$ cat src/rtl/systolic_gemm_pkg.sv
// Shared definitions for the systolic GEMM block: controller states and
// accumulator width derivation.
package systolic_gemm_pkg;

  typedef enum logic [1:0] {
    ST_IDLE  = 2'd0,
    ST_LOAD  = 2'd1,
    ST_FLUSH = 2'd2,
    ST_DRAIN = 2'd3
  } state_t;

  // Room for a full-width product plus 2^k_w accumulations without wrap.
  function automatic int unsigned acc_width(input int unsigned d_w, input int unsigned k_w);
    return 2 * d_w + k_w;
  endfunction

endpackage

$ cat src/rtl/systolic_gemm_sa_pe.sv
// Systolic processing element: passes a rightward and b downward one cycle
// per hop and accumulates a*b whenever both arriving operands are valid.
module sa_pe #(
  parameter int unsigned D_W   = 8,
  parameter int unsigned ACC_W = 24
) (
  input  logic             clk,
  input  logic             rst,
  input  logic             clear,
  input  logic             signed_mode,
  input  logic [D_W-1:0]   a_in,
  input  logic             a_vld_in,
  input  logic [D_W-1:0]   b_in,
  input  logic             b_vld_in,
  output logic [D_W-1:0]   a_out,
  output logic             a_vld_out,
  output logic [D_W-1:0]   b_out,
  output logic             b_vld_out,
  output logic [ACC_W-1:0] acc
);

  logic [D_W-1:0]        a_q, a_d, b_q, b_d;
  logic                  a_vld_q, a_vld_d, b_vld_q, b_vld_d;
  logic [ACC_W-1:0]      acc_q, acc_d;
  logic signed [D_W:0]   a_ext, b_ext;
  logic signed [2*D_W+1:0] prod_s;
  logic [ACC_W-1:0]      prod;

  always_comb begin
    a_d     = a_in;
    a_vld_d = a_vld_in;
    b_d     = b_in;
    b_vld_d = b_vld_in;
    // One extra bit holds the sign in signed mode or a zero in unsigned mode,
    // so a single signed multiplier serves both.
    a_ext   = $signed({signed_mode & a_in[D_W-1], a_in});
    b_ext   = $signed({signed_mode & b_in[D_W-1], b_in});
    prod_s  = a_ext * b_ext;
    prod    = ACC_W'(prod_s);
    acc_d   = acc_q;
    if (clear) begin
      acc_d = '0;
    end else if (a_vld_in && b_vld_in) begin
      acc_d = acc_q + prod;
    end
  end

  always_ff @(posedge clk or posedge rst) begin
    if (rst) begin
      a_q     <= '0;
      a_vld_q <= 1'b0;
      b_q     <= '0;
      b_vld_q <= 1'b0;
      acc_q   <= '0;
    end else begin
      a_q     <= a_d;
      a_vld_q <= a_vld_d;
      b_q     <= b_d;
      b_vld_q <= b_vld_d;
      acc_q   <= acc_d;
    end
  end

  assign a_out     = a_q;
  assign a_vld_out = a_vld_q;
  assign b_out     = b_q;
  assign b_vld_out = b_vld_q;
  assign acc       = acc_q;

endmodule

$ cat src/rtl/systolic_gemm.sv
// Output-stationary systolic GEMM: streams k-steps of A columns and B rows
// through a ROWS x COLS PE grid, then drains C one row per handshake.
module systolic_gemm
  import systolic_gemm_pkg::*;
#(
  parameter int unsigned D_W  = 8,
  parameter int unsigned ROWS = 2,
  parameter int unsigned COLS = 2,
  parameter int unsigned K_W  = 8,
  localparam int unsigned ACC_W = acc_width(D_W, K_W),
  localparam int unsigned ROW_W = (ROWS > 1) ? $clog2(ROWS) : 1
) (
  input  logic                  clk,
  input  logic                  rst,
  input  logic                  start,
  input  logic [K_W-1:0]        k_len,
  input  logic                  signed_mode,
  input  logic                  in_valid,
  output logic                  in_ready,
  input  logic [ROWS*D_W-1:0]   a_flat,
  input  logic [COLS*D_W-1:0]   b_flat,
  output logic                  out_valid,
  input  logic                  out_ready,
  output logic [COLS*ACC_W-1:0] out_data,
  output logic [ROW_W-1:0]      out_row,
  output logic                  busy,
  output logic                  done
);

  localparam int unsigned FL_W = $clog2(ROWS + COLS + 1);

  state_t           state_q, state_d;
  logic [K_W-1:0]   k_len_q, k_len_d;
  logic [K_W-1:0]   step_q, step_d;
  logic             mode_q, mode_d;
  logic [FL_W-1:0]  flush_q, flush_d;
  logic [ROW_W-1:0] row_q, row_d;
  logic             done_q, done_d;
  logic             clear;

  logic             inj_v;
  logic [D_W-1:0]   inj_a [ROWS];
  logic [D_W-1:0]   inj_b [COLS];
  logic [D_W-1:0]   a_lane [ROWS];
  logic             av_lane [ROWS];
  logic [D_W-1:0]   b_lane [COLS];
  logic             bv_lane [COLS];

  logic [D_W-1:0]   a_h  [ROWS][COLS];
  logic             av_h [ROWS][COLS];
  logic [D_W-1:0]   b_v  [ROWS][COLS];
  logic             bv_v [ROWS][COLS];
  logic [ACC_W-1:0] acc  [ROWS][COLS];
  logic             unused_edge;

  always_comb begin
    state_d = state_q;
    k_len_d = k_len_q;
    step_d  = step_q;
    mode_d  = mode_q;
    flush_d = flush_q;
    row_d   = row_q;
    done_d  = 1'b0;
    clear   = 1'b0;
    case (state_q)
      ST_IDLE: begin
        if (start) begin
          clear   = 1'b1;
          k_len_d = k_len;
          mode_d  = signed_mode;
          step_d  = '0;
          flush_d = '0;
          state_d = (k_len == '0) ? ST_FLUSH : ST_LOAD;
        end
      end
      ST_LOAD: begin
        if (in_valid) begin
          step_d = step_q + 1'b1;
          if (step_q == k_len_q - 1'b1) begin
            state_d = ST_FLUSH;
          end
        end
      end
      ST_FLUSH: begin
        if (flush_q == FL_W'(ROWS + COLS - 1)) begin
          state_d = ST_DRAIN;
          flush_d = '0;
          row_d   = '0;
        end else begin
          flush_d = flush_q + 1'b1;
        end
      end
      ST_DRAIN: begin
        if (out_ready) begin
          if (row_q == ROW_W'(ROWS - 1)) begin
            state_d = ST_IDLE;
            row_d   = '0;
            done_d  = 1'b1;
          end else begin
            row_d = row_q + 1'b1;
          end
        end
      end
      default: state_d = ST_IDLE;
    endcase
  end

  always_ff @(posedge clk or posedge rst) begin
    if (rst) begin
      state_q <= ST_IDLE;
      k_len_q <= '0;
      step_q  <= '0;
      mode_q  <= 1'b0;
      flush_q <= '0;
      row_q   <= '0;
      done_q  <= 1'b0;
    end else begin
      state_q <= state_d;
      k_len_q <= k_len_d;
      step_q  <= step_d;
      mode_q  <= mode_d;
      flush_q <= flush_d;
      row_q   <= row_d;
      done_q  <= done_d;
    end
  end

  assign in_ready  = (state_q == ST_LOAD);
  assign out_valid = (state_q == ST_DRAIN);
  assign busy      = (state_q != ST_IDLE);
  assign done      = done_q;
  assign out_row   = row_q;
  assign inj_v     = in_ready & in_valid;

  // Idle cycles in LOAD (and all of FLUSH) inject zero-data bubbles.
  always_comb begin
    for (int unsigned r = 0; r < ROWS; r++) begin
      inj_a[r] = inj_v ? a_flat[r*D_W +: D_W] : '0;
    end
    for (int unsigned c = 0; c < COLS; c++) begin
      inj_b[c] = inj_v ? b_flat[c*D_W +: D_W] : '0;
    end
  end

  for (genvar r = 0; r < ROWS; r++) begin : g_a_lane
    if (r == 0) begin : g_nodly
      assign a_lane[r]  = inj_a[r];
      assign av_lane[r] = inj_v;
    end else begin : g_dly
      logic [D_W-1:0] d_q [r];
      logic [D_W-1:0] d_d [r];
      logic           v_q [r];
      logic           v_d [r];
      always_comb begin
        d_d[0] = inj_a[r];
        v_d[0] = inj_v;
        for (int unsigned i = 1; i < r; i++) begin
          d_d[i] = d_q[i-1];
          v_d[i] = v_q[i-1];
        end
      end
      always_ff @(posedge clk or posedge rst) begin
        if (rst) begin
          for (int unsigned i = 0; i < r; i++) begin
            d_q[i] <= '0;
            v_q[i] <= 1'b0;
          end
        end else begin
          for (int unsigned i = 0; i < r; i++) begin
            d_q[i] <= d_d[i];
            v_q[i] <= v_d[i];
          end
        end
      end
      assign a_lane[r]  = d_q[r-1];
      assign av_lane[r] = v_q[r-1];
    end
  end

  for (genvar c = 0; c < COLS; c++) begin : g_b_lane
    if (c == 0) begin : g_nodly
      assign b_lane[c]  = inj_b[c];
      assign bv_lane[c] = inj_v;
    end else begin : g_dly
      logic [D_W-1:0] d_q [c];
      logic [D_W-1:0] d_d [c];
      logic           v_q [c];
      logic           v_d [c];
      always_comb begin
        d_d[0] = inj_b[c];
        v_d[0] = inj_v;
        for (int unsigned i = 1; i < c; i++) begin
          d_d[i] = d_q[i-1];
          v_d[i] = v_q[i-1];
        end
      end
      always_ff @(posedge clk or posedge rst) begin
        if (rst) begin
          for (int unsigned i = 0; i < c; i++) begin
            d_q[i] <= '0;
            v_q[i] <= 1'b0;
          end
        end else begin
          for (int unsigned i = 0; i < c; i++) begin
            d_q[i] <= d_d[i];
            v_q[i] <= v_d[i];
          end
        end
      end
      assign b_lane[c]  = d_q[c-1];
      assign bv_lane[c] = v_q[c-1];
    end
  end

  for (genvar r = 0; r < ROWS; r++) begin : g_row
    for (genvar c = 0; c < COLS; c++) begin : g_col
      logic [D_W-1:0] a_src, b_src;
      logic           av_src, bv_src;
      if (c == 0) begin : g_a_edge
        assign a_src  = a_lane[r];
        assign av_src = av_lane[r];
      end else begin : g_a_int
        assign a_src  = a_h[r][c-1];
        assign av_src = av_h[r][c-1];
      end
      if (r == 0) begin : g_b_edge
        assign b_src  = b_lane[c];
        assign bv_src = bv_lane[c];
      end else begin : g_b_int
        assign b_src  = b_v[r-1][c];
        assign bv_src = bv_v[r-1][c];
      end
      sa_pe #(
        .D_W   (D_W),
        .ACC_W (ACC_W)
      ) u_pe (
        .clk         (clk),
        .rst         (rst),
        .clear       (clear),
        .signed_mode (mode_q),
        .a_in        (a_src),
        .a_vld_in    (av_src),
        .b_in        (b_src),
        .b_vld_in    (bv_src),
        .a_out       (a_h[r][c]),
        .a_vld_out   (av_h[r][c]),
        .b_out       (b_v[r][c]),
        .b_vld_out   (bv_v[r][c]),
        .acc         (acc[r][c])
      );
    end
  end

  // Operands leaving the right and bottom edges of the grid have no consumer.
  always_comb begin
    unused_edge = 1'b0;
    for (int unsigned r = 0; r < ROWS; r++) begin
      unused_edge = unused_edge ^ (^a_h[r][COLS-1]) ^ av_h[r][COLS-1];
    end
    for (int unsigned c = 0; c < COLS; c++) begin
      unused_edge = unused_edge ^ (^b_v[ROWS-1][c]) ^ bv_v[ROWS-1][c];
    end
  end

  always_comb begin
    out_data = '0;
    if (out_valid) begin
      for (int unsigned r = 0; r < ROWS; r++) begin
        if (row_q == ROW_W'(r)) begin
          for (int unsigned c = 0; c < COLS; c++) begin
            out_data[c*ACC_W +: ACC_W] = acc[r][c];
          end
        end
      end
    end
  end

endmodule

$ cat config.mk
export PLATFORM = asap7
export DESIGN_NAME = systolic_gemm
export DESIGN_NICKNAME = d
export VERILOG_FILES = /design/src/rtl/systolic_gemm_pkg.sv /design/src/rtl/systolic_gemm_sa_pe.sv /design/src/rtl/systolic_gemm.sv
export SDC_FILE = /design/constraint.sdc
export NUM_CORES = 1
export LEC_CHECK = 0
export BUFFER_PORTS_ARGS = -buffer_cell BUFx2_ASAP7_75t_R
export CAP_MARGIN = 5
export CORE_ASPECT_RATIO = 0.6
export CORE_MARGIN = 3
export CORE_UTILIZATION = 40
export CORNER = BC
export CTS_BUF_LIST = BUFx4_ASAP7_75t_R BUFx8_ASAP7_75t_R BUFx16f_ASAP7_75t_R
export CTS_CLUSTER_DIAMETER = 20
export DETAILED_ROUTE_END_ITERATION = 10
export PLACE_DENSITY = 0.68
export SYNTH_ARGS = -nofsm -noshare
export SYNTH_HDL_FRONTEND = slang
export SYNTH_SLANG_ARGS = --single-unit
$ cat constraint.sdc
# times in ps, capacitances in fF
create_clock -name clk -period 755 [get_ports clk]
set_input_delay 37.75 -clock clk [delete_from_list [all_inputs] [get_ports clk]]
set_output_delay 37.75 -clock clk [all_outputs]
set_load 0.5 [all_outputs]
$ cat asap7_excerpts/config.mk
# Excerpt of asap7/config.mk
# A value set with ?= is a default, which the design's own settings replace.
export DONT_USE_CELLS          = *x1p*_ASAP7* *xp*_ASAP7*
export DONT_USE_CELLS          += SDF* ICG*
export IO_PLACER_H             ?= M4
export IO_PLACER_V             ?= M5
export MIN_ROUTING_LAYER       ?= M2
export MIN_CLK_ROUTING_LAYER   ?= M4
export MAX_ROUTING_LAYER       ?= M7
$ cat asap7_excerpts/tech.lef
# Excerpt of asap7/lef/asap7_tech_1x_201209.lef
LAYER M2
  TYPE ROUTING ;
  DIRECTION HORIZONTAL ;
  WIDTH 0.018 ;
  PITCH 0.045 0.036 ;
END M2
LAYER M3
  TYPE ROUTING ;
  DIRECTION VERTICAL ;
  PITCH 0.036 ;
  WIDTH 0.018 ;
END M3
LAYER M4
  TYPE ROUTING ;
  DIRECTION HORIZONTAL ;
  PITCH 0.048 ;
  WIDTH 0.024 ;
END M4
LAYER M5
  TYPE ROUTING ;
  DIRECTION VERTICAL ;
  PITCH 0.048 ;
  WIDTH 0.024 ;
END M5
LAYER M6
  TYPE ROUTING ;
  DIRECTION HORIZONTAL ;
  PITCH 0.064 ;
  WIDTH 0.032 ;
END M6
LAYER M7
  TYPE ROUTING ;
  DIRECTION VERTICAL ;
  PITCH 0.064 ;
  WIDTH 0.032 ;
  TYPE ROUTING ;
  DIRECTION VERTICAL ;
END M7
# Excerpt of asap7/lef/asap7sc7p5t_28_R_1x_220121a.lef
SITE asap7sc7p5t
  CLASS CORE ;
  SIZE 0.054 BY 0.270 ;
END asap7sc7p5t
$ cat asap7_excerpts/setRC.tcl
# Excerpt of asap7/setRC.tcl
# kohm/um and fF/um, for estimates until the routed wires are extracted.
set_layer_rc -layer M2 -resistance 4.62311E-02 -capacitance 1.84542E-01
set_layer_rc -layer M3 -resistance 3.63251E-02 -capacitance 1.53955E-01
set_layer_rc -layer M4 -resistance 2.03083E-02 -capacitance 1.89434E-01
set_layer_rc -layer M5 -resistance 1.93005E-02 -capacitance 1.71593E-01
set_layer_rc -layer M6 -resistance 1.18619E-02 -capacitance 1.76146E-01
set_layer_rc -layer M7 -resistance 1.25311E-02 -capacitance 1.47030E-01
set_wire_rc -signal -resistance 3.23151E-02 -capacitance 1.73323E-01
set_wire_rc -clock -resistance 5.13971E-02 -capacitance 1.44549E-01
$ cat asap7_excerpts/cells.lib
/* Parts of the Liberty data used for synthesis and timing (excerpt, values as in the source).
   Cells: for some kinds of gate, the type with the most total area after synthesis of the first
   run. It also covers part of the worst setup path after layout of the first run. Delay tables are
   given for some arcs of that path. Where several tables fit an arc's edges, the slowest sets its
   delay; tables that set no delay on this path are left out. Units and nominal conditions, the same
   in each file, are given once. Everything else is left out. */
/* asap7/lib/NLDM/asap7sc7p5t_AO_RVT_FF_nldm_211120.lib.gz */
library (asap7sc7p5t_AO_RVT_FF_nldm_211120) {
  delay_model : table_lookup;
  capacitive_load_unit (1,ff);
  leakage_power_unit : "1pW";
  time_unit : "1ps";
  voltage_unit : "1V";
  input_threshold_pct_fall : 50;
  input_threshold_pct_rise : 50;
  nom_temperature : 0;
  nom_voltage : 0.77;
  output_threshold_pct_fall : 50;
  output_threshold_pct_rise : 50;
  slew_lower_threshold_pct_fall : 10;
  slew_lower_threshold_pct_rise : 10;
  slew_upper_threshold_pct_fall : 90;
  slew_upper_threshold_pct_rise : 90;
  operating_conditions (PVT_0P77V_0C) {
    process : 1;
    temperature : 0;
    voltage : 0.77;
  }
  lu_table_template (delay_template_7x7_x1) {
    variable_1 : input_net_transition;
    variable_2 : total_output_net_capacitance;
  }
  cell (AOI211x1_ASAP7_75t_R) {
    area : 0.17496;
    pin (Y) {
      direction : output;
      function : "(!A1 * !B * !C) + (!A2 * !B * !C)";
      timing () {
        related_pin : "A2";
        timing_sense : negative_unate;
        timing_type : combinational;
        cell_rise (delay_template_7x7_x1) {
          index_1 ("5, 10, 20, 40, 80, 160, 320");
          index_2 ("0.72, 1.44, 2.88, 5.76, 11.52, 23.04, 46.08");
          values ( \
            "9.44511, 12.2701, 17.7861, 28.6861, 50.4146, 93.8245, 180.642", \
            "10.3902, 13.2441, 18.8018, 29.7402, 51.4834, 94.9089, 181.724", \
            "11.7207, 14.8588, 20.5633, 31.5111, 53.3311, 96.7907, 183.591", \
            "13.521, 17.0448, 23.4006, 34.9345, 56.7176, 100.23, 187", \
            "15.8484, 20.1585, 27.4563, 40.3349, 63.3713, 106.856, 193.761", \
            "18.3508, 23.9884, 33.197, 48.2242, 74.3334, 119.877, 207.376", \
            "20.6759, 28.0882, 40.0762, 59.1316, 89.8581, 141.57, 234.81" \
          );
        }
      }
    }
    pin (A1) {
      direction : input;
      capacitance : 0.91577;
      rise_capacitance : 0.9071;
      fall_capacitance : 0.91577;
    }
    pin (A2) {
      direction : input;
      capacitance : 0.997;
      rise_capacitance : 0.981187;
      fall_capacitance : 0.997;
    }
    pin (B) {
      direction : input;
      capacitance : 0.975073;
      rise_capacitance : 0.958762;
      fall_capacitance : 0.975073;
    }
    pin (C) {
      direction : input;
      capacitance : 1.05968;
      rise_capacitance : 1.05968;
      fall_capacitance : 1.05803;
    }
  }
}
/* asap7/lib/NLDM/asap7sc7p5t_INVBUF_RVT_FF_nldm_220122.lib.gz */
library (asap7sc7p5t_INVBUF_RVT_FF_nldm_211120) {
  cell (INVx1_ASAP7_75t_R) {
    area : 0.04374;
    leakage_power () {
      value : 32.6162;
    }
    pin (Y) {
      direction : output;
      function : "!A";
    }
    pin (A) {
      direction : input;
      capacitance : 0.683716;
      rise_capacitance : 0.683678;
      fall_capacitance : 0.683716;
    }
  }
}
/* asap7/lib/NLDM/asap7sc7p5t_OA_RVT_FF_nldm_211120.lib.gz */
library (asap7sc7p5t_OA_RVT_FF_nldm_211120) {
  lu_table_template (delay_template_7x7_x1) {
    variable_1 : input_net_transition;
    variable_2 : total_output_net_capacitance;
  }
  cell (OA211x2_ASAP7_75t_R) {
    area : 0.11664;
    pin (Y) {
      direction : output;
      function : "(A1 * B * C) + (A2 * B * C)";
      timing () {
        related_pin : "B";
        timing_sense : positive_unate;
        timing_type : combinational;
        when : "(A1 * A2 * C)";
        cell_fall (delay_template_7x7_x1) {
          index_1 ("5, 10, 20, 40, 80, 160, 320");
          index_2 ("1.44, 2.88, 5.76, 11.52, 23.04, 46.08, 92.16");
          values ( \
            "25.5709, 28.4498, 33.0229, 40.6906, 54.6497, 81.6411, 135.344", \
            "27.1545, 30.0301, 34.6137, 42.2793, 56.2518, 83.2508, 136.919", \
            "30.2822, 33.1619, 37.7473, 45.4664, 59.4371, 86.4662, 140.152", \
            "37.2423, 40.0897, 44.6696, 52.339, 66.1468, 93.1346, 146.809", \
            "48.6831, 51.7503, 56.5542, 64.3494, 78.3568, 105.297, 158.872", \
            "65.2794, 68.6959, 73.9071, 82.1731, 96.3258, 123.216, 176.919", \
            "90.0987, 93.9446, 99.7867, 108.586, 123.282, 150.49, 204.032" \
          );
        }
      }
    }
    pin (A1) {
      direction : input;
      capacitance : 0.541166;
      rise_capacitance : 0.536639;
      fall_capacitance : 0.541166;
    }
    pin (A2) {
      direction : input;
      capacitance : 0.570419;
      rise_capacitance : 0.570067;
      fall_capacitance : 0.570419;
    }
    pin (B) {
      direction : input;
      capacitance : 0.437017;
      rise_capacitance : 0.437017;
      fall_capacitance : 0.430291;
    }
    pin (C) {
      direction : input;
      capacitance : 0.447261;
      rise_capacitance : 0.447261;
      fall_capacitance : 0.439142;
    }
  }
}
/* asap7/lib/NLDM/asap7sc7p5t_SIMPLE_RVT_FF_nldm_211120.lib.gz */
library (asap7sc7p5t_SIMPLE_RVT_FF_nldm_250407) {
  lu_table_template (delay_template_7x7) {
    variable_1 : input_net_transition;
    variable_2 : total_output_net_capacitance;
  }
  cell (FAx1_ASAP7_75t_R) {
    area : 0.20412;
    cell_leakage_power : 145.43;
    leakage_power () {
      value : 145.43;
    }
    pin (CON) {
      direction : output;
      function : "(!A * !B) + (!A * !CI) + (!B * !CI)";
    }
    pin (SN) {
      direction : output;
      function : "(A * B * !CI) + (A * !B * CI) + (!A * B * CI) + (!A * !B * !CI)";
    }
    pin (A) {
      direction : input;
      capacitance : 2.04328;
      rise_capacitance : 2.04328;
      fall_capacitance : 2.0414;
    }
    pin (B) {
      direction : input;
      capacitance : 2.24198;
      rise_capacitance : 2.23871;
      fall_capacitance : 2.24198;
    }
    pin (CI) {
      direction : input;
      capacitance : 1.65129;
      rise_capacitance : 1.64904;
      fall_capacitance : 1.65129;
    }
  }
  cell (MAJx2_ASAP7_75t_R) {
    area : 0.13122;
    pin (Y) {
      direction : output;
      function : "(A * B) + (A * C) + (B * C)";
      timing () {
        related_pin : "C";
        timing_sense : positive_unate;
        timing_type : combinational;
        when : "(A * !B)";
        cell_rise (delay_template_7x7) {
          index_1 ("5, 10, 20, 40, 80, 160, 320");
          index_2 ("1.44, 2.88, 5.76, 11.52, 23.04, 46.08, 92.16");
          values ( \
            "17.1537, 19.7419, 24.1581, 32.1533, 47.51, 77.9558, 138.705", \
            "18.2485, 20.8352, 25.2554, 33.2554, 48.6157, 79.0622, 139.815", \
            "20.1717, 22.7621, 27.18, 35.1827, 50.5486, 80.9877, 141.749", \
            "23.0946, 25.7364, 30.2163, 38.2822, 53.6787, 84.1276, 144.905", \
            "27.2113, 29.942, 34.5037, 42.6272, 58.0876, 88.5768, 149.359", \
            "32.2836, 35.1887, 39.9032, 48.157, 63.6137, 94.1578, 154.992", \
            "38.1136, 41.3925, 46.5212, 54.9882, 70.6203, 101.191, 162.034" \
          );
        }
      }
    }
    pin (A) {
      direction : input;
      capacitance : 0.660089;
      rise_capacitance : 0.660089;
      fall_capacitance : 0.659783;
    }
    pin (B) {
      direction : input;
      capacitance : 1.2507;
      rise_capacitance : 1.23965;
      fall_capacitance : 1.2507;
    }
    pin (C) {
      direction : input;
      capacitance : 1.07706;
      rise_capacitance : 1.07451;
      fall_capacitance : 1.07706;
    }
  }
  cell (NOR2x1_ASAP7_75t_R) {
    area : 0.08748;
    cell_leakage_power : 45.8729;
    leakage_power () {
      value : 45.8729;
    }
    pin (Y) {
      direction : output;
      function : "(!A * !B)";
    }
    pin (A) {
      direction : input;
      capacitance : 1.08944;
      rise_capacitance : 1.05275;
      fall_capacitance : 1.08944;
    }
    pin (B) {
      direction : input;
      capacitance : 1.10419;
      rise_capacitance : 1.10419;
      fall_capacitance : 1.10223;
    }
  }
  cell (XNOR2x2_ASAP7_75t_R) {
    area : 0.16038;
    cell_leakage_power : 154.365;
    leakage_power () {
      value : 154.365;
    }
    pin (Y) {
      direction : output;
      function : "(A * B) + (!A * !B)";
    }
    pin (A) {
      direction : input;
      capacitance : 1.08224;
      rise_capacitance : 1.07583;
      fall_capacitance : 1.08224;
    }
    pin (B) {
      direction : input;
      capacitance : 1.01434;
      rise_capacitance : 1.01434;
      fall_capacitance : 0.918217;
    }
  }
}
/* asap7/lib/NLDM/asap7sc7p5t_SEQ_RVT_FF_nldm_220123.lib */
library (asap7sc7p5t_SEQ_RVT_FF_nldm_220123) {
  cell (DFFASRHQNx1_ASAP7_75t_R) {
    area : 0.37908;
    leakage_power () {
      value : 190.671;
    }
    pin (QN) {
      direction : output;
      function : "IQN";
    }
    pin (CLK) {
      direction : input;
      capacitance : 0.503152;
      rise_capacitance : 0.503152;
      fall_capacitance : 0.502958;
    }
    pin (D) {
      direction : input;
      capacitance : 0.623429;
      rise_capacitance : 0.623429;
      fall_capacitance : 0.620511;
    }
    pin (RESETN) {
      direction : input;
      capacitance : 0.802909;
      rise_capacitance : 0.802909;
      fall_capacitance : 0.800303;
    }
    pin (SETN) {
      direction : input;
      capacitance : 1.16446;
      rise_capacitance : 1.16211;
      fall_capacitance : 1.16446;
    }
    ff (IQN,IQNN) {
      clear : "!SETN";
      clocked_on : "CLK";
      next_state : "!D";
      preset : "!RESETN";
    }
  }
}
---- The excerpt's cells in the synthesized netlist of the first run ----
cells by type
  library cell      number  area (µm²)
  DFFASRHQNx1       170     64.444
  FAx1              238     48.581
  XNOR2x2           219     35.123
  NOR2x1            236     20.645
  INVx1             444     19.421
  MAJx2             81      10.629
  OA211x2           77      8.981
  AOI211x1          9       1.575
  other types (39)  1392    140.624
  all cells         2866    350.022

---- Worst setup path after layout of the first run, arc by arc ----
Extracted parasitics: loads include the wires, and delays are computed at the effective capacitance, not at the whole load.
launch
  kind .................................... register to register
  launch clock arrival .................... 65.6 ps
arc by arc
  library cell       arc        transitions   input wire delay (ps)  input transition (ps)  fanout  output load (fF)  arc delay (ps)  output arrival (ps)
  DFFASRHQNx1        CLK -> QN  rise -> fall  0.0                    11.7                   2       2.73              48.1            113.7
  INVx3              A -> Y     fall -> rise  0.1                    26.4                   2       2.03              8.9             122.7
  AND2x4             A -> Y     rise -> rise  0.1                    10.6                   4       6.97              17.5            140.3
  NAND2x2            B -> Y     rise -> fall  3.0                    18.0                   3       4.86              12.1            155.5
  INVx5              A -> Y     fall -> rise  0.4                    16.9                   8       11.80             12.1            167.9
  BUFx3              A -> Y     rise -> rise  2.4                    20.9                   2       1.42              15.9            186.3
  AND3x1             C -> Y     rise -> rise  0.1                    6.6                    1       2.08              21.9            208.3
  FAx1               A -> SN    rise -> fall  0.1                    17.8                   1       0.81              31.2            239.5
  INVx1              A -> Y     fall -> rise  0.1                    21.4                   1       1.67              12.5            252.2
  FAx1               CI -> SN   rise -> fall  0.1                    15.5                   2       1.81              43.0            295.3
  BUFx3              A -> Y     fall -> fall  0.1                    39.8                   1       0.77              20.6            316.0
  BUFx3              A -> Y     fall -> fall  0.1                    6.1                    1       1.14              12.2            328.2
  [... 10 more ...]  -          -             -                      -                      -       -                 -               -
  FAx1               A -> CON   rise -> fall  0.1                    21.6                   1       0.72              14.5            555.9
  INVx1              A -> Y     fall -> rise  0.0                    20.8                   3       2.79              15.9            571.8
  AO31x2             A2 -> Y    rise -> rise  0.3                    21.3                   1       1.28              18.5            590.6
  AO31x2             A3 -> Y    rise -> rise  0.1                    9.6                    2       1.98              17.5            608.1
  MAJx2              C -> Y     rise -> rise  0.1                    11.4                   1       1.17              18.0            626.3
  AOI21x1            A2 -> Y    rise -> fall  0.1                    8.3                    2       1.58              8.4             634.9
  AO221x1            C -> Y     fall -> fall  0.1                    15.0                   3       2.29              28.2            663.2
  OA211x2            B -> Y     fall -> fall  0.2                    17.4                   2       1.88              30.3            693.6
  AO21x2             B -> Y     fall -> fall  0.1                    12.3                   4       2.87              22.1            715.9
  OR5x1              B -> Y     fall -> fall  0.3                    12.3                   2       2.39              35.5            751.7
  AOI211x1           A2 -> Y    fall -> rise  0.2                    21.5                   1       0.73              11.9            763.8
  AO21x1             B -> Y     rise -> rise  0.1                    25.8                   1       0.69              14.7            778.5
end of the path
  arrival time ............................ 778.6 ps
  required time ........................... 803.9 ps
  path slack .............................. 25.3 ps

==> key figures, run 1 <==
Detailed routing
  • Vias post-DR: 25,600
  • 1st-iter DRT viols: between 600 and 700
  • 1st-pass router iterations: 4
  • Avg WL per Cell: 2.25 um
  • Avg Vias per Cell: 7.46
  • Routed Antenna Nets: 0
  • Final WL: just under 8000 um
  • Post-route DRC violation count: 0

Yosys
  • Ys flop type: DFFASRHQNx1
  • Async SR Flop Fraction: 1.00
  • Largest cells by area after synthesis: DFFASRHQNx1 (18%), FAx1 (14%), XNOR2x2 (10%), NOR2x1 (5.9%), INVx1 (5.5%)
  • Register bit total from synthesis: between 150 and 200
  • Cell area after synthesis: 350 um^2
  • Share of the synthesized area in the top cell type: 0.184
  • Post-synthesis area per instance: around 0.12 um^2
  • Number of warning messages in the yosys log: 1
  • Register area share after synthesis: 0.184
  • Post-synth top area cell: DFFASRHQNx1
  • Netlist cell types: 47
  • Syn Inst Count: approximately 2,900

Critical path
  • CP Capture Type: flop
  • Slowest stage cell, crit path: DFFASRHQNx1
  • Startpoint Class: flop
  • Worst-path maximum fanout: 8
  • WS Path Type: flop to flop
  • Worst EP arrival: 779 ps
  • CP peak stage delay: 48 ps
  • Crit path top cell by count: FAx1
  • Req. time, crit path: 804 ps

Global route
  • GRT Residual Overflow: 0
  • Total track usage: 0.0720
  • Vias in the first global route: 22,000
  • Largest net degree at the start of global routing: 91
  • First-pass GRT wire length: 12,000 um

Flow run
  • Max cap viols: 0

STA
  • Final setup TNS: 0 ps
  • Final setup viols: 0
  • F_max: ~1400 MHz
  • Slew @ Worst Pin: 276 ps
  • Fin crit share: 0.966
  • RSZ-0062 raised after global routing: true
  • Relative slew margins: 0.137
  • Clock skew: between 7 and 8 ps
  • Final hold vios: 0
  • Slew Limit Fails: 0
  • Crit path time final: between 700 and 800 ps

Clock network
  • CTS tree: built
  • Number of clock sinks: 170
  • Max clock buf depth: 2
  • Worst-Skew Late Latency: 66 ps
  • Total CTS buffers: 17
  • Clk slew on worst S/H paths: 12 ps
  • Root Buffer: BUFx8
  • H-tree Lvls: 4

Floorplanning
  • Die Y: 28.9 um
  • Initial Util: 0.410
  • Core outline area: roughly 850 um^2
  • Die Footprint: 1280 um^2
  • Ports: 99
  • Die W: 44.2 um
  • Row count: 83

Pwr
  • IR drop worst, VDD: around 6300 uV
  • Leakage Power: 262 nW
  • PwrDens: 6600 nW/um^2

Finish
  • Most frequent cells in the layout: INVx1 (440), FAx1 (238), NOR2x1 (236)
  • Fill cell count: 4,360
  • Area growth syn-to-layout: 9.97%
  • Antenna Cells: 0
  • Post-route cell area: 385 um^2
  • Commonest non-fill, non-tap cell in the layout: INVx1
  • Layout cell share with drive strength beyond 1: 0.369
  • Nets: 3,496

Place
  • Dpl cell area: 370 um^2
  • PortBufs: 98
  • Post-detail-place hpwl: 6200 um
  • GP Congestion: 0.590

Status
  • Status: completed

Hold path
  • Worst Hold Class: input pin to flop
[path summary, 6_finish.rpt]
check                      startpoint                         endpoint  cells past startpoint  slack (ps)
max in group asynchronous         rst  g_row[0].g_col[0].u_pe.b_out[5]                      5         619
min reg2reg                flush_q[2]                       flush_q[2]                      1          37
max                        state_q[0]   g_row[0].g_col[0].u_pe.acc[19]                     32          25
min in group asynchronous         rst   g_row[1].g_col[1].u_pe.acc[22]                      4          10
min                         a_flat[3]  g_row[0].g_col[0].u_pe.a_out[3]                      2           7
max reg2reg                state_q[0]   g_row[0].g_col[0].u_pe.acc[19]                     32          25
[sequential cells by signal (all words and copies together), names as in the netlist]
name	count
mode_q	1
g_row.g_col.u_pe.acc	96
k_len_q	8
g_b_lane.g_dly.d_q	8
done	1
g_row.g_col.u_pe.a_out	16
state_q	2
flush_q	3
step_q	8
out_row	1
g_row.g_col.u_pe.b_out	16
g_row.g_col.u_pe.a_vld_out	2
g_a_lane.g_dly.d_q	8
[Yosys cell counts, types with 18 or more instances]
library cell and n:
NAND3x1 18, MAJx2 81, BUFx2 158, OA21x2 69, AO21x1 138, AND3x1 130, AND4x1 31, AOI21x1 33
XOR2x2 76, FAx1 238, NAND2x1 161, OA211x2 77, NOR2x1 236, OAI21x1 60, AND2x2 151, OR3x1 95
XNOR2x2 219, OR2x2 105, DFFASRHQNx1 170, INVx1 444, OR4x1 22
[what timing repair did]
item                                    CTS  global route
endpoints found under the setup margin   12            21
gates cloned                              0             2
pin swaps                                 7            45
gates resized for setup                   0            10
hold endpoints to repair                 72             0
setup buffers                             3            40
hold buffers                             58             0
[kinds of logic (layout without fill, tap and decap cells)]
logic type | count (synthesis) | after routing | share of synthesized area
AO/OA/AOI/OAI | 486 | 486 | 0.164
XOR/XNOR | 296 | 296 | 0.136
adder cells (fa/ha/maj) | 319 | 319 | 0.169
buffers and inverters | 607 | 797 | 0.0896
flip-flops | 170 | 170 | 0.184
other | 1 | 170 | 0.000125
AND/OR/NAND/NOR | 987 | 987 | 0.257
[final cells by class]
type | instances | area (um^2) | share of cell area
Clock buffer | 19 | 5.58 | 0.0145
Clock inverter | 13 | 1.12 | 0.00292
Inverter | 447 | 19.8 | 0.0513
Multi-Input combinational cell | 2088 | 254 | 0.661
Sequential cell | 170 | 64.4 | 0.167
Tap cell | 208 | 6.07 | 0.0158
Tie cell | 170 | 7.44 | 0.0193
Timing Repair Buffer | 317 | 26.0 | 0.0675
Timing Repair inverter | 1 | 0.0583 | 0.000152
[layer usage]
layer / track usage / vias to the layer above / wire, um
M1: - / 9279 / -
M2: 0.197 / 14600 / 3310
M3: 0.123 / 1647 / 3320
M4: 0.0224 / 100 / 979
M5: 0.0104 / 2 / 112
M6: 0 / 0 / 0
M7: 0 / - / 0
[report_power, final]
part | switching (mW) | internal (mW) | total (mW)
registers | 0.177 | 0.407 | 0.583
clock network | 0.163 | 0.223 | 0.386
logic | 0.789 | 0.781 | 1.57
total | 1.13 | 1.41 | 2.54
[critical path, delay by kind of cell (launching register included)]
kind            cells  cell delay, ps
flops               1              48
simple gates        5              98
fa+ha+maj           8             231
buf+inv            10             144
compound gates      8             152
xor+xnor            1              30
[stage by stage]
stage,worst slack (ps),instances,hold WS (ps),util,power [mW]
after global routing,-2.09,3433,3.81,0.451,2.64
after CTS,1.94,3391,0.0333,0.446,2.51
after detailed placement,-4.64,3298,37.0,0.433,2.12
after global placement,0.337,3298,37.1,0.433,2.11
after floorplan,-25.3,3035,34.9,-,1.88
final,25.3,3433,6.73,0.451,2.54
Power figures use the tool's default switching activity.
==> run 2: changes to the inputs <==
- MAX_ROUTING_LAYER: default -> M5
==> run 2 against run 1 <==
Clock-buffer cell count up 6. Register-to-register slack worse by 7 ps. Worst hold slack gained 0.11 ps. Flip-flop and latch count unchanged. Die area stayed put.
==> key figures, run 2 (synthesis results as in run 1) <==
STA
  • F_max: 1360 MHz
  • Worst-case hold slack: about 6.8 ps
  • Final setup viols: 0
  • Slew Limit Fails: 0
  • Final setup margin: 18.7 ps
  • Final hold vios: 0
  • Crit path time final: between 700 and 800 ps
  • RSZ-0062 raised after global routing: true
  • Slew @ Worst Pin: around 230 ps
  • Relative slew margins: 0.271
  • Clock skew: 7.26 ps
  • Final setup TNS: 0 ps
  • Fin crit share: 0.975

Finish
  • Most frequent cells in the layout: INVx1 (440), FAx1 (238), NOR2x1 (236)
  • Max reg flops: 96
  • Area growth syn-to-layout: 9.84%
  • Post-route cell area: 384 um^2
  • Layout Utilization: 0.450
  • Nets: roughly 3,500
  • Non-Filler Instances: between 3,000 and 4,000
  • Antenna Cells: 0
  • Layout cell share with drive strength beyond 1: 0.369
  • Fill cell count: ~4,400
  • Commonest non-fill, non-tap cell in the layout: INVx1

Pwr
  • PwrDens: 6620 nW/um^2
  • Internal power: 1.43 mW
  • Reg power frac: 0.230
  • IR drop worst, VDD: 5930 uV
  • Total chip power: ~2.5 mW
  • Sw Share: 0.439
  • Leakage Power: 261 nW
  • Logic pwr share: 0.614
  • Sw Pwr: 1.12 mW
  • Clock power frac: 0.156

Critical path
  • Worst-path maximum fanout: 8
  • Startpoint Class: flop
  • CP Capture Type: flop
  • WS Path Type: flop to flop
  • Crit path top cell by count: FAx1
  • Req. time, crit path: between 800 and 900 ps
  • Worst EP arrival: 783 ps
  • Buf/Inv on CP: 7
  • Delay-heaviest family, CP: compound AO/OA/AOI/OAI gates
  • Slowest stage cell, crit path: FAx1
  • CP peak stage delay: approximately 58 ps

Floorplanning
  • Row count: 83
  • Die Y: between 20 and 30 um
  • Core outline area: 854 um^2
  • Die Footprint: 1280 um^2
  • Initial Util: 0.410
  • Die W: 44.2 um
  • Ports: 99

Clock network
  • Worst-Skew Late Latency: 66 ps
  • H-tree Lvls: 4
  • Max clock buf depth: 2
  • Clk slew on worst S/H paths: between 10 and 15 ps
  • CTS tree: built
  • Root Buffer: BUFx8
  • Number of clock sinks: 170
  • Total CTS buffers: 17

Place
  • Post-detail-place hpwl: 6290 um
  • GP Congestion: 0.644
  • Pre-CTS WS: -0.450 ps
  • PortBufs: 98
  • Dpl cell area: 370 um^2
  • Post-placement cell count: 3,297

Detailed routing
  • Vias post-DR: 25,400
  • 1st-iter DRT viols: between 600 and 700
  • Routed Antenna Nets: 0
  • Final WL: 7820 um
  • Avg Vias per Cell: about 7.4
  • Wl on M2: approximately 3400 um
  • 1st-pass router iterations: 4
  • Post-route DRC violation count: 0
  • Routed M3 length: 3350 um
  • Avg WL per Cell: 2.29 um
  • M4 WL: about 980 um

Hold path
  • Worst Hold Class: input pin to flop

Status
  • Status: completed

Global route
  • Total track usage: 0.0952
  • GRT Residual Overflow: 0
  • Largest net degree at the start of global routing: 91
  • First-pass GRT wire length: roughly 12,000 um
  • Vias in the first global route: 22,100

Flow run
  • Max cap viols: 0
-- run 2: final timing paths --
| check | cells after the start | slack, ps | startpoint | end |
|---|---|---|---|---|
| worst min register to register | 1 | 39 | flush_q[2] | flush_q[2] |
| min in group asynchronous | 4 | 7 | rst | g_row[1].g_col[1].u_pe.acc[22] |
| worst max register to register | 30 | 19 | state_q[0] | g_row[0].g_col[0].u_pe.acc[19] |
| worst min-delay path | 2 | 7 | b_flat[3] | g_row[0].g_col[0].u_pe.b_out[3] |
| worst max-delay path | 30 | 19 | state_q[0] | g_row[0].g_col[0].u_pe.acc[19] |
| max in group asynchronous | 5 | 622 | rst | g_row[0].g_col[0].u_pe.b_out[5] |
-- run 2: cell type report --
class	count	area, um^2	share of cell area
tie	170	7.44	0.0193
clock inverter	6	0.452	0.00118
multi-input combinational	2088	255	0.663
tap	208	6.07	0.0158
sequential	170	64.4	0.168
inverter	447	19.7	0.0513
clock buffer	25	6.49	0.0169
timing repair buffer	305	25.1	0.0653
-- run 2: per-layer routing --
layer,part of all wire,vias to the layer above,track usage
M7,0,-,-
M6,0,0,-
M5,0.016,0,0.0115
M4,0.13,111,0.0238
M3,0.43,1574,0.125
M2,0.43,14500,0.199
M1,-,9251,-
-- run 2: power by group through the flow --
stage	Clock [mW]	Combinational, mW	Sequential (mW)
6_report	0.398	1.56	0.585
5_1_grt	0.417	1.63	0.595
4_1_cts	0.405	1.54	0.584
3_5_place_dp	0	1.53	0.588
3_3_place_gp	0	1.52	0.588
2_1_floorplan	0	1.37	0.514
-- run 2: timing repair --
action,4_1_cts,5_1_grt
pin swaps,4,46
setup buffers,1,32
gates cloned,0,3
hold buffers,55,0
gates resized for setup,0,18
hold endpoints to repair,43,0
setup endpoints to repair,5,17
==> run 3: changes to the inputs <==
--- a/config.mk
+++ b/config.mk
@@ -17,4 +17,5 @@
 export MAX_ROUTING_LAYER = M5
 export PLACE_DENSITY = 0.68
+export SETUP_SLACK_MARGIN = 30.0
 export SYNTH_ARGS = -nofsm -noshare
 export SYNTH_HDL_FRONTEND = slang
==> constraint.sdc (replaced) <==
# times in ps, capacitances in fF
create_clock -name clk -period 755 [get_ports clk]
set_input_delay 151 -clock clk [delete_from_list [all_inputs] [get_ports clk]]
set_output_delay 151 -clock clk [all_outputs]
set_load 0.5 [all_outputs]
==> run 3 against run 2 <==
The flow now finishes with violations (negative setup slack). Fmax down 3.7%. Total power up 2.1%. Clock-buffer cell count down 5. Clock skew down 0.42 ps. Worst hold slack better by 31 ps. Clock power down 4%. Critical path type is now input pin to flop. Largest cell class unchanged.
==> key figures, run 3 (synthesis results as in run 1) <==
Finish
  • Most frequent cells in the layout: INVx1 (441), BUFx3 (279), FAx1 (238)
  • Layout cell share with drive strength beyond 1: 0.388
  • Nets: 3,576
  • Area growth syn-to-layout: 12.6%
  • Antenna Cells: 0
  • Max reg flops: 96
  • Non-Filler Instances: between 3,000 and 4,000
  • Layout Utilization: 0.461
  • Post-route cell area: approximately 390 um^2
  • Fill cell count: 4,251
  • Commonest non-fill, non-tap cell in the layout: INVx1

STA
  • Fin crit share: 1.01
  • Crit path time final: 764 ps
  • Final setup margin: -9.41 ps
  • Slew @ Worst Pin: 219 ps
  • RSZ-0062 raised after global routing: true
  • Final setup viols: 3
  • Slew Limit Fails: 0
  • Clock skew: 6.84 ps
  • F_max: 1310 MHz
  • Final hold vios: 0
  • Relative slew margins: 0.316

Floorplanning
  • Initial Util: 0.410
  • Row count: 83
  • Die Footprint: 1280 um^2
  • Ports: 99
  • Die Y: 28.9 um
  • Core outline area: 854 um^2
  • Die W: 44.2 um

Critical path
  • CP peak stage delay: 48 ps
  • RR Startpoint: state_q[0]
  • Req. time, crit path: between 800 and 900 ps
  • Worst EP arrival: 817 ps
  • Crit path top cell by count: FAx1
  • Worst-path maximum fanout: 8
  • Startpoint Class: input pin
  • CP Capture Type: flop
  • CP Launch Point: in_valid
  • Slowest stage cell, crit path: FAx1
  • Worst Reg-to-Reg Cells: 32
  • WS Path Type: input pin to flop

Pwr
  • Leakage Power: 278 nW
  • Reg power frac: 0.228
  • Total chip power: 2.60 mW
  • Sw Share: 0.439
  • PwrDens: 6590 nW/um^2
  • Internal power: roughly 1.5 mW
  • Sw Pwr: between 1 and 1.5 mW
  • Logic pwr share: 0.626
  • Clock power frac: 0.147
  • IR drop worst, VDD: 5030 uV

Clock network
  • Clk slew on worst S/H paths: approximately 13 ps
  • CTS tree: built
  • H-tree Lvls: 4
  • Number of clock sinks: 170
  • Total CTS buffers: 17
  • Root Buffer: BUFx8
  • Hold-fix buffers, CTS: 0
  • Worst-Skew Late Latency: 65 ps
  • Max clock buf depth: 2

Detailed routing
  • Post-route DRC violation count: 0
  • Avg WL per Cell: roughly 2.2 um
  • Final WL: between 7000 and 8000 um
  • 1st-pass router iterations: 4
  • Routed Antenna Nets: 0
  • 1st-iter DRT viols: 616
  • Vias post-DR: about 26,000
  • Avg Vias per Cell: between 7 and 8

Hold path
  • Hold Startpoint: flush_q[2]
  • Hold Path Cell Cnt: 1
  • Worst Hold Class: flop to flop

Status
  • Status: finished with violations
  • Failing checks: negative setup slack

Global route
  • Total track usage: 0.0954
  • Largest net degree at the start of global routing: 71
  • Vias in the first global route: 22,600
  • First-pass GRT wire length: 12,300 um
  • GRT Residual Overflow: 0

Place
  • Pre-CTS WS: -77.9 ps
  • Dpl cell area: approximately 380 um^2
  • Post-detail-place hpwl: between 6000 and 7000 um
  • PortBufs: 98
  • GP Congestion: about 0.64
  • Post-placement cell count: 3,400

Flow run
  • Max cap viols: 0
-- run 3: timing repair --
item                                    4_1_cts  5_1_grt
pin swaps                                    69       80
setup buffers                                37       44
resized for setup                            19       11
endpoints found under the setup margin       29       31
-- run 3: cell type report --
cell class                 instances  area (um^2)  share of cell area
inverter                         447         19.7              0.0500
multi-input combinational       2088          255               0.647
sequential                       170         64.4               0.163
clock inverter                    10        0.860             0.00218
tie                              170         7.44              0.0189
tap                              208         6.07              0.0154
clock buffer                      20         5.69              0.0144
timing repair buffer             398         34.9              0.0884
-- run 3: final timing paths --
path / endpoint / slack (ps)
setup reg to reg: g_row[0].g_col[0].u_pe.acc[20] / 10
min in group asynchronous: g_row[1].g_col[1].u_pe.acc[20] / 97
setup / recovery: g_row[0].g_col[0].u_pe.acc[20] / -9
hold reg to reg: flush_q[2] / 38
max in group asynchronous: g_b_lane[1].g_dly.d_q[1] / 495
hold / removal: flush_q[2] / 38
-- run 3: critical path: cells and delay by family --
| kind | cells | cell delay (ps) |
|---|---|---|
| AO/OA/AOI/OAI | 8 | 183 |
| buffers and inverters | 12 | 176 |
| adder cells (fa/ha/maj) | 5 | 175 |
| AND/OR/NAND/NOR | 6 | 122 |
-- run 3: through the flow --
stage	setup TNS, ps	hold WS (ps)
after detailed placement	-628	37.4
after global placement	-560	36.8
after global routing	-189	38.5
after floorplan	-756	34.9
final	-22.0	37.6
after CTS	-6.27	37.8
-- run 3: power groups by stage --
stage                     logic (mW)  registers (mW)  clock network, mW
after global placement          1.56           0.597                  0
after CTS                       1.60           0.593              0.389
after global routing            1.70           0.602              0.400
after detailed placement        1.57           0.598                  0
after floorplan                 1.37           0.514                  0
final                           1.63           0.592              0.381
-- run 3: layer usage --
layer	global-route usage	up-vias	routed length, um
M1	-	9438	-
M2	0.200	14700	3370
M3	0.125	1574	3350
M4	0.0231	127	977
M5	0.0112	0	114
M6	-	0	0
M7	-	-	0
